`src/rtl/branch_cond_unit.sv`:
```
// ---------------------------------------------------------------------------
// branch_cond_unit
//
// Resolves SPARC Bicc branches. Holds the architectural icc register,
// evaluates the 4-bit condition field against it, issues a one-cycle fetch
// redirect with the computed target, and tracks the delay slot that follows
// every Bicc, including annulment.
//
// Handshake: the stage presents one instruction at a time. It is consumed on
// a rising edge where advance=1. While advance=0, the stage is stalled: the
// same instruction stays presented, and nothing inside this unit changes
// except that redirect and dcti_err return to 0.
//
// Parameters
//   BYPASS      1: a branch accepted together with an icc write evaluates on
//                  the incoming flags. 0: it evaluates on the stored icc only.
//
// Ports
//   clk, rst_n              clock; synchronous active-low reset
//   advance                 stage consumes its instruction this cycle
//   icc_we                  instruction is a cc-modifying ALU op
//   n_in, z_in, v_in, c_in  ALU flag outputs
//   br_valid                instruction is a Bicc
//   cond, a_bit, disp22     Bicc fields instr[28:25], instr[29], instr[21:0]
//   pc_in                   address of the instruction in the stage
//   n, z, v, c              stored icc; c feeds the ALU carry-in
//   redirect, target        one-cycle fetch redirect and its target address
//   annul_slot              instruction in the stage is an annulled delay slot
//   dcti_err                one-cycle pulse: Bicc found in an executed slot
//   state                   FSM state for observation (0 IDLE, 1 SLOT_EXEC,
//                           2 SLOT_ANNUL)
// ---------------------------------------------------------------------------
module branch_cond_unit #(
    parameter int BYPASS = 1
) (
    input  logic        clk,
    input  logic        rst_n,
    input  logic        advance,
    input  logic        icc_we,
    input  logic        n_in,
    input  logic        z_in,
    input  logic        v_in,
    input  logic        c_in,
    input  logic        br_valid,
    input  logic [3:0]  cond,
    input  logic        a_bit,
    input  logic [21:0] disp22,
    input  logic [31:0] pc_in,
    output logic        n,
    output logic        z,
    output logic        v,
    output logic        c,
    output logic        redirect,
    output logic [31:0] target,
    output logic        annul_slot,
    output logic        dcti_err,
    output logic [1:0]  state
);

    typedef enum logic [1:0] {
        IDLE       = 2'd0,
        SLOT_EXEC  = 2'd1,
        SLOT_ANNUL = 2'd2
    } state_t;

    state_t cur_state;

    // Lower three cond bits select a base test; cond[3] inverts it.
    function automatic logic cond_true(input logic [3:0] cc,
                                       input logic fn, input logic fz,
                                       input logic fv, input logic fc);
        logic r;
        case (cc[2:0])
            3'd0:    r = 1'b0;
            3'd1:    r = fz;
            3'd2:    r = fz | (fn ^ fv);
            3'd3:    r = fn ^ fv;
            3'd4:    r = fc | fz;
            3'd5:    r = fc;
            3'd6:    r = fn;
            default: r = fv;
        endcase
        return cc[3] ? ~r : r;
    endfunction

    logic [3:0]  eval_flags;
    logic        taken;
    logic        annul;
    logic [31:0] branch_target;

    always_comb begin
        // The incoming flags only matter when an icc write lands in the same
        // cycle; otherwise the branch sees what is stored.
        if ((BYPASS != 0) && icc_we)
            eval_flags = {n_in, z_in, v_in, c_in};
        else
            eval_flags = {n, z, v, c};
        taken = cond_true(cond, eval_flags[3], eval_flags[2],
                          eval_flags[1], eval_flags[0]);
        // BA,a annuls its slot even though it is taken.
        annul = a_bit & (~taken | (cond == 4'b1000));
        // Word displacement, sign-extended and scaled to bytes; wraps mod 2^32.
        branch_target = pc_in + {{8{disp22[21]}}, disp22, 2'b00};
    end

    always_ff @(posedge clk) begin
        if (!rst_n) begin
            cur_state  <= IDLE;
            n          <= 1'b0;
            z          <= 1'b0;
            v          <= 1'b0;
            c          <= 1'b0;
            redirect   <= 1'b0;
            target     <= 32'd0;
            annul_slot <= 1'b0;
            dcti_err   <= 1'b0;
        end else begin
            // Pulses last exactly one cycle regardless of stalls.
            redirect <= 1'b0;
            dcti_err <= 1'b0;
            if (advance) begin
                case (cur_state)
                    IDLE: begin
                        if (icc_we) begin
                            {n, z, v, c} <= {n_in, z_in, v_in, c_in};
                        end
                        if (br_valid) begin
                            if (taken) begin
                                redirect <= 1'b1;
                                target   <= branch_target;
                            end
                            cur_state  <= annul ? SLOT_ANNUL : SLOT_EXEC;
                            annul_slot <= annul;
                        end
                    end
                    SLOT_EXEC: begin
                        if (icc_we) begin
                            {n, z, v, c} <= {n_in, z_in, v_in, c_in};
                        end
                        // A branch in an executed slot is not evaluated.
                        dcti_err   <= br_valid;
                        cur_state  <= IDLE;
                        annul_slot <= 1'b0;
                    end
                    SLOT_ANNUL: begin
                        // Annulled instruction: no icc write, no branch.
                        cur_state  <= IDLE;
                        annul_slot <= 1'b0;
                    end
                    default: begin
                        cur_state  <= IDLE;
                        annul_slot <= 1'b0;
                    end
                endcase
            end
        end
    end

    assign state = cur_state;

endmodule

```
`config.mk`:
```
export PLATFORM = ihp-sg13g2
export DESIGN_NAME = branch_cond_unit
export DESIGN_NICKNAME = d
export VERILOG_FILES = /design/src/rtl/branch_cond_unit.sv
export SDC_FILE = /design/constraint.sdc
export NUM_CORES = 1
export LEC_CHECK = 0
export ABC_AREA = 1
export BUFFER_PORTS_ARGS = -buffer_cell sg13g2_buf_2
export CAP_MARGIN = 20
export CORE_UTILIZATION = 35
export DETAILED_ROUTE_END_ITERATION = 8
export MAX_ROUTING_LAYER = Metal4
export SYNTH_ARGS = -nofsm -noshare
export SYNTH_HDL_FRONTEND = slang
export SYNTH_SLANG_ARGS = --single-unit
```
`constraint.sdc`:
```
create_clock -name clk -period 2.36 [get_ports clk]
set_input_delay 0.118 -clock clk [delete_from_list [all_inputs] [get_ports clk]]
set_output_delay 0.118 -clock clk [all_outputs]
set_load 0.01 [all_outputs]
```
`ihp-sg13g2_excerpts/config.mk`:
```
# Some lines of ihp-sg13g2/config.mk
# A value set with ?= is a default, which the design's own settings replace.
export DONT_USE_CELLS += \
sg13g2_lgcp_1 \
sg13g2_sighold \
sg13g2_slgcp_1 \
sg13g2_dfrbp_2
export IO_PLACER_V ?= Metal2
export IO_PLACER_H ?= Metal3
export CORE_MARGIN ?= 17.5
export PLACE_DENSITY ?= 0.65
export MIN_ROUTING_LAYER    ?= Metal2
export MAX_ROUTING_LAYER    ?= Metal5
```
`ihp-sg13g2_excerpts/tech.lef`:
```
# Some lines of ihp-sg13g2/lef/sg13g2_tech.lef
LAYER Metal1
  TYPE ROUTING ;
  DIRECTION HORIZONTAL ;
  PITCH 0.42 ;
  WIDTH 0.16 ;
END Metal1
LAYER Metal2
  TYPE ROUTING ;
  DIRECTION VERTICAL ;
  PITCH 0.48 ;
  WIDTH 0.20 ;
END Metal2
LAYER Metal3
  TYPE ROUTING ;
  DIRECTION HORIZONTAL ;
  PITCH 0.42 ;
  WIDTH 0.20 ;
END Metal3
LAYER Metal4
  TYPE ROUTING ;
  DIRECTION VERTICAL ;
  PITCH 0.48 ;
  WIDTH 0.20 ;
END Metal4
LAYER Metal5
  TYPE ROUTING ;
  DIRECTION HORIZONTAL ;
  PITCH 0.42 ;
  WIDTH 0.20 ;
END Metal5
# Some lines of ihp-sg13g2/lef/sg13g2_stdcell.lef
SITE CoreSite
  CLASS CORE ;
  SIZE 0.48 BY 3.78 ;
END CoreSite
```
`ihp-sg13g2_excerpts/setRC.tcl`:
```
# Some lines of ihp-sg13g2/setRC.tcl
# kohm/um and pF/um, for estimates until the routed wires are extracted.
set_layer_rc -layer Metal2 -resistance 2.53519E-03 -capacitance 1.69121E-04
set_layer_rc -layer Metal3 -resistance 1.54329E-03 -capacitance 1.82832E-04
set_layer_rc -layer Metal4 -resistance 6.31424E-04 -capacitance 1.66454E-04
set_layer_rc -layer Metal5 -resistance 6.84051E-04 -capacitance 8.57431E-05
set_wire_rc -signal -resistance 2.07259E-03 -capacitance 1.73072E-04
set_wire_rc -clock -resistance 2.48603E-03 -capacitance 1.44812E-04
```
`ihp-sg13g2_excerpts/cells.lib`:
```
/* An excerpt, not the whole library; the values are those that the flow read. It holds, for a
   selection of cell families, the type with the most instances after synthesis. It also covers part
   of the worst setup path after layout. Delay tables are given for some arcs of that path, cut to
   the rows and columns near its slews and loads. Other cells, attributes and tables are omitted. */
/* ihp-sg13g2/lib/sg13g2_stdcell_typ_1p20V_25C.lib */
library (sg13g2_stdcell_typ_1p20V_25C) {
  delay_model : table_lookup;
  capacitive_load_unit (1,pf);
  leakage_power_unit : "1pW";
  time_unit : "1ns";
  voltage_unit : "1V";
  nom_temperature : 25;
  nom_voltage : 1.2;
  operating_conditions (sg13g2_stdcell_typ_1p20V_25C) {
    process : 1;
    temperature : 25;
    voltage : 1.2;
  }
  lu_table_template (TIMING_DELAY_7x7ds1) {
    variable_1 : input_net_transition;
    variable_2 : total_output_net_capacitance;
  }
  cell (sg13g2_a21oi_1) {
    area : 9.072;
    cell_leakage_power : 114.477;
    pin (Y) {
      direction : "output";
      function : "!((A1*A2)+B1)";
    }
    pin (A1) {
      direction : "input";
      capacitance : 0.00301392;
    }
    pin (A2) {
      direction : "input";
      capacitance : 0.00304949;
    }
    pin (B1) {
      direction : "input";
      capacitance : 0.00287829;
    }
  }
  cell (sg13g2_buf_2) {
    area : 9.072;
    pin (X) {
      direction : "output";
      function : "A";
      timing () {
        related_pin : "A";
        timing_sense : positive_unate;
        timing_type : combinational;
        cell_rise (TIMING_DELAY_7x7ds1) {
          index_1 ("0.0186, 0.0966");
          index_2 ("0.001, 0.0468");
          values ( \
            "0.0560683, 0.126202", \
            "0.0935084, 0.164723" \
          );
        }
      }
    }
    pin (A) {
      direction : "input";
      capacitance : 0.00261926;
    }
  }
  cell (sg13g2_dfrbpq_1) {
    area : 48.9888;
    cell_leakage_power : 510.516;
    pin (Q) {
      direction : "output";
      function : "IQ";
    }
    pin (CLK) {
      direction : "input";
      capacitance : 0.00276968;
    }
    pin (D) {
      direction : "input";
      capacitance : 0.00141962;
    }
    pin (RESET_B) {
      direction : "input";
      capacitance : 0.00508666;
    }
    ff (IQ,IQN) {
      clear : "RESET_B'";
      clocked_on : "CLK";
      next_state : "D";
    }
  }
  cell (sg13g2_inv_1) {
    area : 5.4432;
    cell_leakage_power : 63.0032;
    pin (Y) {
      direction : "output";
      function : "!(A)";
    }
    pin (A) {
      direction : "input";
      capacitance : 0.00286745;
    }
  }
  cell (sg13g2_nand2_1) {
    area : 7.2576;
    cell_leakage_power : 81.2456;
    pin (Y) {
      direction : "output";
      function : "!(A*B)";
    }
    pin (A) {
      direction : "input";
      capacitance : 0.00288593;
    }
    pin (B) {
      direction : "input";
      capacitance : 0.00297812;
    }
  }
  cell (sg13g2_nand2_2) {
    area : 10.8864;
    pin (Y) {
      direction : "output";
      function : "!(A*B)";
      timing () {
        related_pin : "A";
        timing_sense : negative_unate;
        timing_type : combinational;
        cell_fall (TIMING_DELAY_7x7ds1) {
          index_1 ("0.0186, 0.0966, 0.174, 0.3294");
          index_2 ("0.001, 0.0468, 0.078");
          values ( \
            "0.027759, 0.128487, 0.194985", \
            "0.0486642, 0.169885, 0.237191", \
            "0.0604594, 0.205843, 0.277278", \
            "0.0763355, 0.262417, 0.345925" \
          );
        }
      }
      timing () {
        related_pin : "B";
        timing_sense : negative_unate;
        timing_type : combinational;
        cell_fall (TIMING_DELAY_7x7ds1) {
          index_1 ("0.0186, 0.0966, 0.174");
          index_2 ("0.001, 0.0468, 0.078");
          values ( \
            "0.0335398, 0.133185, 0.199677", \
            "0.0573555, 0.170153, 0.237361", \
            "0.0707263, 0.201703, 0.271956" \
          );
        }
      }
    }
    pin (A) {
      direction : "input";
      capacitance : 0.00559162;
    }
    pin (B) {
      direction : "input";
      capacitance : 0.00571313;
    }
  }
  cell (sg13g2_nand3_1) {
    area : 9.072;
    pin (Y) {
      direction : "output";
      function : "!(A*B*C)";
      timing () {
        related_pin : "A";
        timing_sense : negative_unate;
        timing_type : combinational;
        cell_rise (TIMING_DELAY_7x7ds1) {
          index_1 ("0.0186, 0.0966, 0.174");
          index_2 ("0.001, 0.0234");
          values ( \
            "0.0256186, 0.0893872", \
            "0.0492942, 0.132368", \
            "0.0610425, 0.166523" \
          );
        }
      }
    }
    pin (A) {
      direction : "input";
      capacitance : 0.00287977;
    }
    pin (B) {
      direction : "input";
      capacitance : 0.00300949;
    }
    pin (C) {
      direction : "input";
      capacitance : 0.00297917;
    }
  }
  cell (sg13g2_nor2_1) {
    area : 7.2576;
    cell_leakage_power : 82.9235;
    pin (Y) {
      direction : "output";
      function : "!(A+B)";
    }
    pin (A) {
      direction : "input";
      capacitance : 0.00304068;
    }
    pin (B) {
      direction : "input";
      capacitance : 0.00291906;
    }
  }
  cell (sg13g2_nor2_2) {
    area : 10.8864;
    pin (Y) {
      direction : "output";
      function : "!(A+B)";
      timing () {
        related_pin : "B";
        timing_sense : negative_unate;
        timing_type : combinational;
        cell_fall (TIMING_DELAY_7x7ds1) {
          index_1 ("0.0186, 0.0966, 0.174");
          index_2 ("0.001, 0.0234");
          values ( \
            "0.0197571, 0.0476104", \
            "0.0386333, 0.0870498", \
            "0.0485818, 0.112864" \
          );
        }
      }
    }
    pin (A) {
      direction : "input";
      capacitance : 0.00580332;
    }
    pin (B) {
      direction : "input";
      capacitance : 0.00560432;
    }
  }
  cell (sg13g2_o21ai_1) {
    area : 9.072;
    pin (Y) {
      direction : "output";
      function : "!((A1+A2)*B1)";
      timing () {
        related_pin : "A1";
        timing_sense : negative_unate;
        timing_type : combinational;
        cell_rise (TIMING_DELAY_7x7ds1) {
          index_1 ("0.0186, 0.0966, 0.174");
          index_2 ("0.001, 0.0234, 0.039");
          values ( \
            "0.0668415, 0.223627, 0.330984", \
            "0.0953483, 0.256032, 0.363672", \
            "0.113884, 0.283765, 0.391799" \
          );
        }
      }
    }
    pin (A1) {
      direction : "input";
      capacitance : 0.00337155;
    }
    pin (A2) {
      direction : "input";
      capacitance : 0.0033406;
    }
    pin (B1) {
      direction : "input";
      capacitance : 0.00320963;
    }
  }
}
```
After elaboration in Yosys (flattened, before gate mapping)
Index checks and enable logic that the tools add are counted.
W data, S select, Z words.
{"block": "classes", "eq_ne": 9, "n_bitwise": 7, "mux": 9, "n_reduce_logical": 8, "add_sub_neg": 1}
{"op": "$add A32 B32 Y32", "n": 1}
{"op": "$eq A3 B3 Y1 const B", "n": 3}
{"op": "$reduce_and A4 Y1", "n": 2}
{"op": "$pmux W1 S7", "n": 1}
{"op": "$eq A3 B2 Y1 const B", "n": 2}
{"op": "$mux W2", "n": 3}
{"op": "$reduce_and A3 Y1", "n": 2}
{"op": "$eq A4 B4 Y1 const B", "n": 1}
{"op": "$mux W1", "n": 4}
{"op": "$mux W4", "n": 1}
{"op": "$eq A3 B1 Y1 const B", "n": 1}
{"op": "$logic_not A3 Y1", "n": 1}
{"op": "$or A1 B1 Y1", "n": 3}
{"op": "$eq A2 B1 Y1 const B", "n": 1}
{"op": "$logic_not A2 Y1", "n": 1}
{"op": "$ne A2 B2 Y1 const B", "n": 1}
{"op": "$not A1 Y1", "n": 2}
{"op": "$reduce_and A2 Y1", "n": 1}
{"op": "$reduce_or A2 Y1", "n": 1}
{"op": "$and A1 B1 Y1", "n": 1}
{"op": "$xor A1 B1 Y1", "n": 1}
{"block": "totals", "regBits": 41}

Longest topological paths before layout
{"block": "logic_depth", "depth_word": 12, "depth_mapped": 29, "mapped_depth_nobuf": 29}

Least setup slack after synthesis
OpenSTA, ideal clock, no wires.
{"block": "synth_path", "path_type": "input port to flip-flop", "startpoint": "input pc_in[2]", "endpoint": "register target[26]", "arrival_ps": 1757, "path_slack_ps": 477, "required_ps": 2234, "setup_ps": 126, "cell_stages": 26, "cell_sequence": "nand2_2 -> o21ai_1 -> nand2_2 -> nand2_2 -> nand2_2 -> nand3_1 -> nand3_1 -> nand2_2 -> nand2_2 -> nand2_2 -> nand3_1 -> nand2_2 -> nand3_1 -> nand2_2 -> nand3_1 -> nand2_2 -> nand2_2 -> nand2_2 -> nand2_2 -> nor2_2 -> nand2_2 -> nand2_2 -> nand2_2 -> o21ai_1 -> xnor2_1 -> a21oi_1"}
{"block": "synth_between", "elab_chain_len": 1}
{"element": "from (decl)", "line": "48", "rtl": "input logic [31:0] pc_in,"}
{"element": "$add A32 B32 Y32", "line": "103", "rtl": "branch_target = pc_in + {{8{disp22[21]}}, disp22, 2'b00};"}
{"element": "to (signal assigned)", "line": "130", "rtl": "target <= branch_target;"}
{"element": "to (decl)", "line": "54", "rtl": "output logic [31:0] target,"}
Every way passes these cells.
A chain may end at the register's enable or synchronous reset.

Final worst setup path
{"block": "layout_path", "startpoint": "input pc_in[2]", "endpoint": "register target[28]"}
The elaborated chain is that of the path after synthesis.

Use of the excerpt's cells after synthesis
{"lib_cell": "nand2_1", "n": 89, "area_um2": 645.9}
{"lib_cell": "inv_1", "n": 45, "area_um2": 244.9}
{"lib_cell": "a21oi_1", "n": 41, "area_um2": 372.0}
{"lib_cell": "dfrbpq_1", "n": 40, "area_um2": 1959.6}
{"lib_cell": "nor2_1", "n": 37, "area_um2": 268.5}
{"lib_cell": "o21ai_1", "n": 35, "area_um2": 317.5}
{"lib_cell": "nand2_2", "n": 28, "area_um2": 304.8}
{"lib_cell": "nand3_1", "n": 15, "area_um2": 136.1}
{"lib_cell": "nor2_2", "n": 6, "area_um2": 65.3}
{"lib_cell": "other types (12)", "n": 97, "area_um2": 1089.8}
{"lib_cell": "total", "n": 433, "area_um2": 5404.5}

Slew, load and delay along the final worst setup path
Loads are pin plus wire capacitance. Wire resistance can move a delay away from a plain table lookup.
{"block": "layout_launch", "path_type": "input port to flip-flop", "input_arrival_ns": 0.1180}
{"lib_cell": "buf_2", "arc": "A to X", "edges": "rise to rise", "wire_delay_in_ns": 0.0001, "input_slew_ns": 0.0001, "output_load_pF": 0.0134, "cell_delay_ns": 0.0662, "out_arrival_ns": 0.1842}
{"lib_cell": "nand2_2", "arc": "B to Y", "edges": "rise to fall", "wire_delay_in_ns": 0.0001, "input_slew_ns": 0.0371, "output_load_pF": 0.0115, "cell_delay_ns": 0.0626, "out_arrival_ns": 0.2469}
{"lib_cell": "o21ai_1", "arc": "A1 to Y", "edges": "fall to rise", "wire_delay_in_ns": 0.0001, "input_slew_ns": 0.0476, "output_load_pF": 0.0132, "cell_delay_ns": 0.1638, "out_arrival_ns": 0.4108}
{"lib_cell": "nand2_2", "arc": "A to Y", "edges": "rise to fall", "wire_delay_in_ns": 0.0002, "input_slew_ns": 0.1603, "output_load_pF": 0.0065, "cell_delay_ns": 0.0754, "out_arrival_ns": 0.4864}
{"lib_cell": "nand2_2", "arc": "A to Y", "edges": "fall to rise", "wire_delay_in_ns": 0.0001, "input_slew_ns": 0.0544, "output_load_pF": 0.0121, "cell_delay_ns": 0.0477, "out_arrival_ns": 0.5341}
{"lib_cell": "nand2_2", "arc": "A to Y", "edges": "rise to fall", "wire_delay_in_ns": 0.0001, "input_slew_ns": 0.0420, "output_load_pF": 0.0076, "cell_delay_ns": 0.0493, "out_arrival_ns": 0.5834}
{"lib_cell": "nand3_1", "arc": "A to Y", "edges": "fall to rise", "wire_delay_in_ns": 0.0001, "input_slew_ns": 0.0460, "output_load_pF": 0.0075, "cell_delay_ns": 0.0545, "out_arrival_ns": 0.6380}
{"lib_cell": "nand3_1", "arc": "A to Y", "edges": "rise to fall", "wire_delay_in_ns": 0.0001, "input_slew_ns": 0.0548, "output_load_pF": 0.0101, "cell_delay_ns": 0.1135, "out_arrival_ns": 0.7516}
{"lib_cell": "nand2_2", "arc": "A to Y", "edges": "fall to rise", "wire_delay_in_ns": 0.0001, "input_slew_ns": 0.1073, "output_load_pF": 0.0138, "cell_delay_ns": 0.0665, "out_arrival_ns": 0.8181}
{"lib_cell": "nand2_2", "arc": "A to Y", "edges": "rise to fall", "wire_delay_in_ns": 0.0001, "input_slew_ns": 0.0520, "output_load_pF": 0.0061, "cell_delay_ns": 0.0490, "out_arrival_ns": 0.8672}
{"lib_cell": "nand2_2", "arc": "A to Y", "edges": "fall to rise", "wire_delay_in_ns": 0.0000, "input_slew_ns": 0.0359, "output_load_pF": 0.0076, "cell_delay_ns": 0.0348, "out_arrival_ns": 0.9021}
{"lib_cell": "nand3_1", "arc": "A to Y", "edges": "rise to fall", "wire_delay_in_ns": 0.0001, "input_slew_ns": 0.0282, "output_load_pF": 0.0114, "cell_delay_ns": 0.1109, "out_arrival_ns": 1.0131}
{"lib_cell": "[6 not listed]"}
{"lib_cell": "nand2_2", "arc": "A to Y", "edges": "fall to rise", "wire_delay_in_ns": 0.0000, "input_slew_ns": 0.0386, "output_load_pF": 0.0086, "cell_delay_ns": 0.0372, "out_arrival_ns": 1.4691}
{"lib_cell": "nand2_2", "arc": "A to Y", "edges": "rise to fall", "wire_delay_in_ns": 0.0001, "input_slew_ns": 0.0342, "output_load_pF": 0.0131, "cell_delay_ns": 0.0595, "out_arrival_ns": 1.5287}
{"lib_cell": "nor2_2", "arc": "B to Y", "edges": "fall to rise", "wire_delay_in_ns": 0.0002, "input_slew_ns": 0.0545, "output_load_pF": 0.0065, "cell_delay_ns": 0.0588, "out_arrival_ns": 1.5876}
{"lib_cell": "nand2_2", "arc": "A to Y", "edges": "rise to fall", "wire_delay_in_ns": 0.0000, "input_slew_ns": 0.0499, "output_load_pF": 0.0064, "cell_delay_ns": 0.0490, "out_arrival_ns": 1.6366}
{"lib_cell": "nand2_2", "arc": "A to Y", "edges": "fall to rise", "wire_delay_in_ns": 0.0000, "input_slew_ns": 0.0446, "output_load_pF": 0.0132, "cell_delay_ns": 0.0464, "out_arrival_ns": 1.6831}
{"lib_cell": "nand2_2", "arc": "A to Y", "edges": "rise to fall", "wire_delay_in_ns": 0.0001, "input_slew_ns": 0.0413, "output_load_pF": 0.0195, "cell_delay_ns": 0.0768, "out_arrival_ns": 1.7600}
{"lib_cell": "nand2_2", "arc": "A to Y", "edges": "fall to rise", "wire_delay_in_ns": 0.0002, "input_slew_ns": 0.0724, "output_load_pF": 0.0136, "cell_delay_ns": 0.0560, "out_arrival_ns": 1.8163}
{"lib_cell": "nand2_2", "arc": "A to Y", "edges": "rise to fall", "wire_delay_in_ns": 0.0001, "input_slew_ns": 0.0456, "output_load_pF": 0.0074, "cell_delay_ns": 0.0499, "out_arrival_ns": 1.8663}
{"lib_cell": "nand3_1", "arc": "A to Y", "edges": "fall to rise", "wire_delay_in_ns": 0.0000, "input_slew_ns": 0.0446, "output_load_pF": 0.0040, "cell_delay_ns": 0.0429, "out_arrival_ns": 1.9093}
{"lib_cell": "nand2_1", "arc": "A to Y", "edges": "rise to fall", "wire_delay_in_ns": 0.0000, "input_slew_ns": 0.0507, "output_load_pF": 0.0078, "cell_delay_ns": 0.0702, "out_arrival_ns": 1.9795}
{"lib_cell": "nor2_2", "arc": "B to Y", "edges": "fall to rise", "wire_delay_in_ns": 0.0001, "input_slew_ns": 0.0627, "output_load_pF": 0.0108, "cell_delay_ns": 0.0756, "out_arrival_ns": 2.0552}
{"lib_cell": "nor2_2", "arc": "B to Y", "edges": "rise to fall", "wire_delay_in_ns": 0.0002, "input_slew_ns": 0.0664, "output_load_pF": 0.0018, "cell_delay_ns": 0.0327, "out_arrival_ns": 2.0881}
{"block": "layout_path_end", "arrival_ns": 2.0881, "required_ns": 2.4669, "path_slack_ns": 0.3788}

==> flow_summary.json <==
{
  "status": "finished, final reports clean",
  "synth_seq_area_share_pct": 36.26,
  "cts_buffers": 9,
  "crit_path_end_kind": "flop",
  "power_density_nw_per_um2": 241.7,
  "crit_path_frequent_cell": "nand2_2",
  "holdWs_ns": 0.05022,
  "grtUsageTotal_pct": 8.361,
  "synth_comb_area_leader": "simple AND/OR/NAND/NOR gates",
  "grt_pass1_wl_mm": 18.01,
  "seq_power_share_pct": 60.6,
  "coreArea_um2": 14980,
  "postCtsSetupBuffers": 0,
  "irDropWorstVdd_mv": 5.062,
  "report.final.slew_viol_count": 0,
  "diodes": 0,
  "nWellTaps": 0,
  "drive_above_1_share_pct": 26.35,
  "ctsLongestPathBuffers": 2,
  "rows": 32,
  "clock-root-buffer": "buf_4",
  "drv_fanout": 0,
  "nNetsFinal": 662,
  "critical_path.slowest_cell": "o21ai_1",
  "die_y_um": 159.3,
  "routedWlPerCell_um": 19.07,
  "cp.required_ns": 2.47,
  "gp_congestion": 0.6520,
  "yosys-top-cells-area": "dfrbpq_1, nand2_1, a21oi_1",
  "initial_core_util_pct": 36.08,
  "p_comb_share_pct": 21.9,
  "yosys.area_share.simple_pct": 30.82,
  "antenna_found_initial": 0,
  "final_common_cell": "buf_2",
  "cp_data_arrival_time_ns": 2.09,
  "regMostFlops": "target",
  "syn_to_final_growth_pct": 26.25,
  "grt_max_degree": 9,
  "pin_count": 109,
  "hold_buffers": 0,
  "synth_cells": 433,
  "grt_setup_unrepaired": "false",
  "worst_pin_slew_ns": 0.3226,
  "yosysTopAreaCellShare_pct": 36.26,
  "swShare_pct": 22.43,
  "netlist_area_um2": 5405,
  "grt_pass1_vias": 3185,
  "dr.pass1.iters": 4,
  "crit_path_start_kind": "primary input",
  "drcViolationCount": 0,
  "synth.area.mux_share_pct": 0,
  "cts_max_level": 3,
  "cts.sinks": 40,
  "clk_pin_slew_worst_paths_ns": 0.04,
  "max_stage_delay_ns": 0.16,
  "dr.first_iter.drc_count": 114,
  "antenna_left": 0,
  "synth_xor_area_share_pct": 9.669,
  "hold_viol_final": 0,
  "layout_common_cells": "buf_2, nand2_1, inv_1",
  "insertion_delay_ns": 0.22,
  "syn_avg_cell_area_um2": 12.48,
  "grt-ovfl-total": 0,
  "dieArea_um2": 25370,
  "synth_compound_area_share_pct": 16.71,
  "synth_top_cell_by_area": "dfrbpq_1",
  "crit_type": "in -> reg",
  "yosysUniqueCellTypes": 21,
  "finalClockSkew_ns": 0.006738,
  "period_needed_ns": 1.981,
  "vias": 2955,
  "drv_cap": 0,
  "synth_seq_cells": 40,
  "setup-tns-final_ns": 0,
  "path_max_fanout": 3,
  "leakage_uw": 0.5341,
  "power_switching_uw": 369.9,
  "max_freq_ghz": 0.5048,
  "cts_tree": "built",
  "synth_warnings": 1,
  "viasPerCell": 4.992,
  "die_w_um": 159.3,
  "largest_register_ffs": 32,
  "cts_resized": 0,
  "finalWirelength_mm": 11.29,
  "p_int_uw": 1279,
  "timing.final.crit_share_pct": 83.95,
  "hold_path.class": "in -> reg",
  "port_buffers": 108,
  "clock_power_share_pct": 17.4,
  "setup_viol": 0,
  "slew_headroom_pct": 87.14,
  "dp_hpwl_mm": 9.708
}
critical path, delay by kind of cell:
family | cells | cell delay (ns)
AO/OA/AOI/OAI | 1 | 0.16
buffers and inverters | 1 | 0.07
AND/OR/NAND/NOR | 28 | 1.75
stage by stage:
stage	setup slack [ns]	instance area [um2]	power (uW)	utilization (%)	std cells
after floorplan	0.4765	5688	1239	-	472
after global placement	0.1744	6693	1369	44.68	583
after detailed placement	0.1319	6693	1375	44.68	583
after CTS	0.3738	6824	1665	45.55	592
after global routing	0.1168	6824	1735	45.55	592
final	0.3788	6824	1649	45.55	592
power groups by stage:
| stage | Clock, uW | Sequential (uW) | Combinational (uW) |
|---|---|---|---|
| 5_1_grt | 325 | 1000 | 407 |
| 6_report | 287 | 1000 | 362 |
| 2_1_floorplan | 0 | 1020 | 222 |
| 3_3_place_gp | 0 | 1010 | 358 |
| 4_1_cts | 300 | 1000 | 364 |
| 3_5_place_dp | 0 | 1010 | 363 |
logic make-up after synthesis:
kind of cell	Yosys count
compound gates	95
xor+xnor	36
buf+inv	59
flops	40
other cells	1
simple gates	202
cells in the mapped netlist:
| cell type | number |
|---|---|
| a21oi_1 | 41 |
| a21oi_2 | 2 |
| a22oi_1 | 17 |
| and2_1 | 2 |
| buf_1 | 13 |
| dfrbpq_1 | 40 |
| inv_1 | 45 |
| inv_2 | 1 |
| nand2_1 | 89 |
| nand2_2 | 28 |
| nand2b_1 | 5 |
| nand3_1 | 15 |
| nor2_1 | 37 |
| nor2_2 | 6 |
| nor2b_1 | 8 |
| nor3_1 | 2 |
| o21ai_1 | 35 |
| or2_1 | 10 |
| tiehi | 1 |
| xnor2_1 | 18 |
| xor2_1 | 18 |
per-layer routing:
metal / routed length [um] / track usage [%] / vias up / part of all wire (%)
Metal4: 98 / 0 / 0 / 0.87
Metal2: 5998 / 14.19 / 1243 / 53
Metal5: 0 / - / - / 0
Metal3: 5189 / 10.29 / 20 / 46
Metal1: - / - / 1692 / -
worst paths after layout:
check	from	end	slack, ns	cells past startpoint
hold / removal	advance	state[0]$_SDFFE_PN0P_	0.05	2
hold reg to reg	target[1]$_SDFFE_PN0P_	target[1]$_SDFFE_PN0P_	0.29	2
setup / recovery	pc_in[2]	target[28]$_SDFFE_PN0P_	0.38	30
setup reg to reg	z$_SDFFE_PN0P_	target[11]$_SDFFE_PN0P_	0.52	12
area by class of cell:
class	instances	area (um2)
Clock buffer	9	130.6
Tie cell	40	290.3
Sequential cell	40	1960
Timing Repair Buffer	124	1100
Multi-Input combinational cell	333	3092
Inverter	46	252.2
Fill cell	966	8156
(Power assumes the default switching activity.)
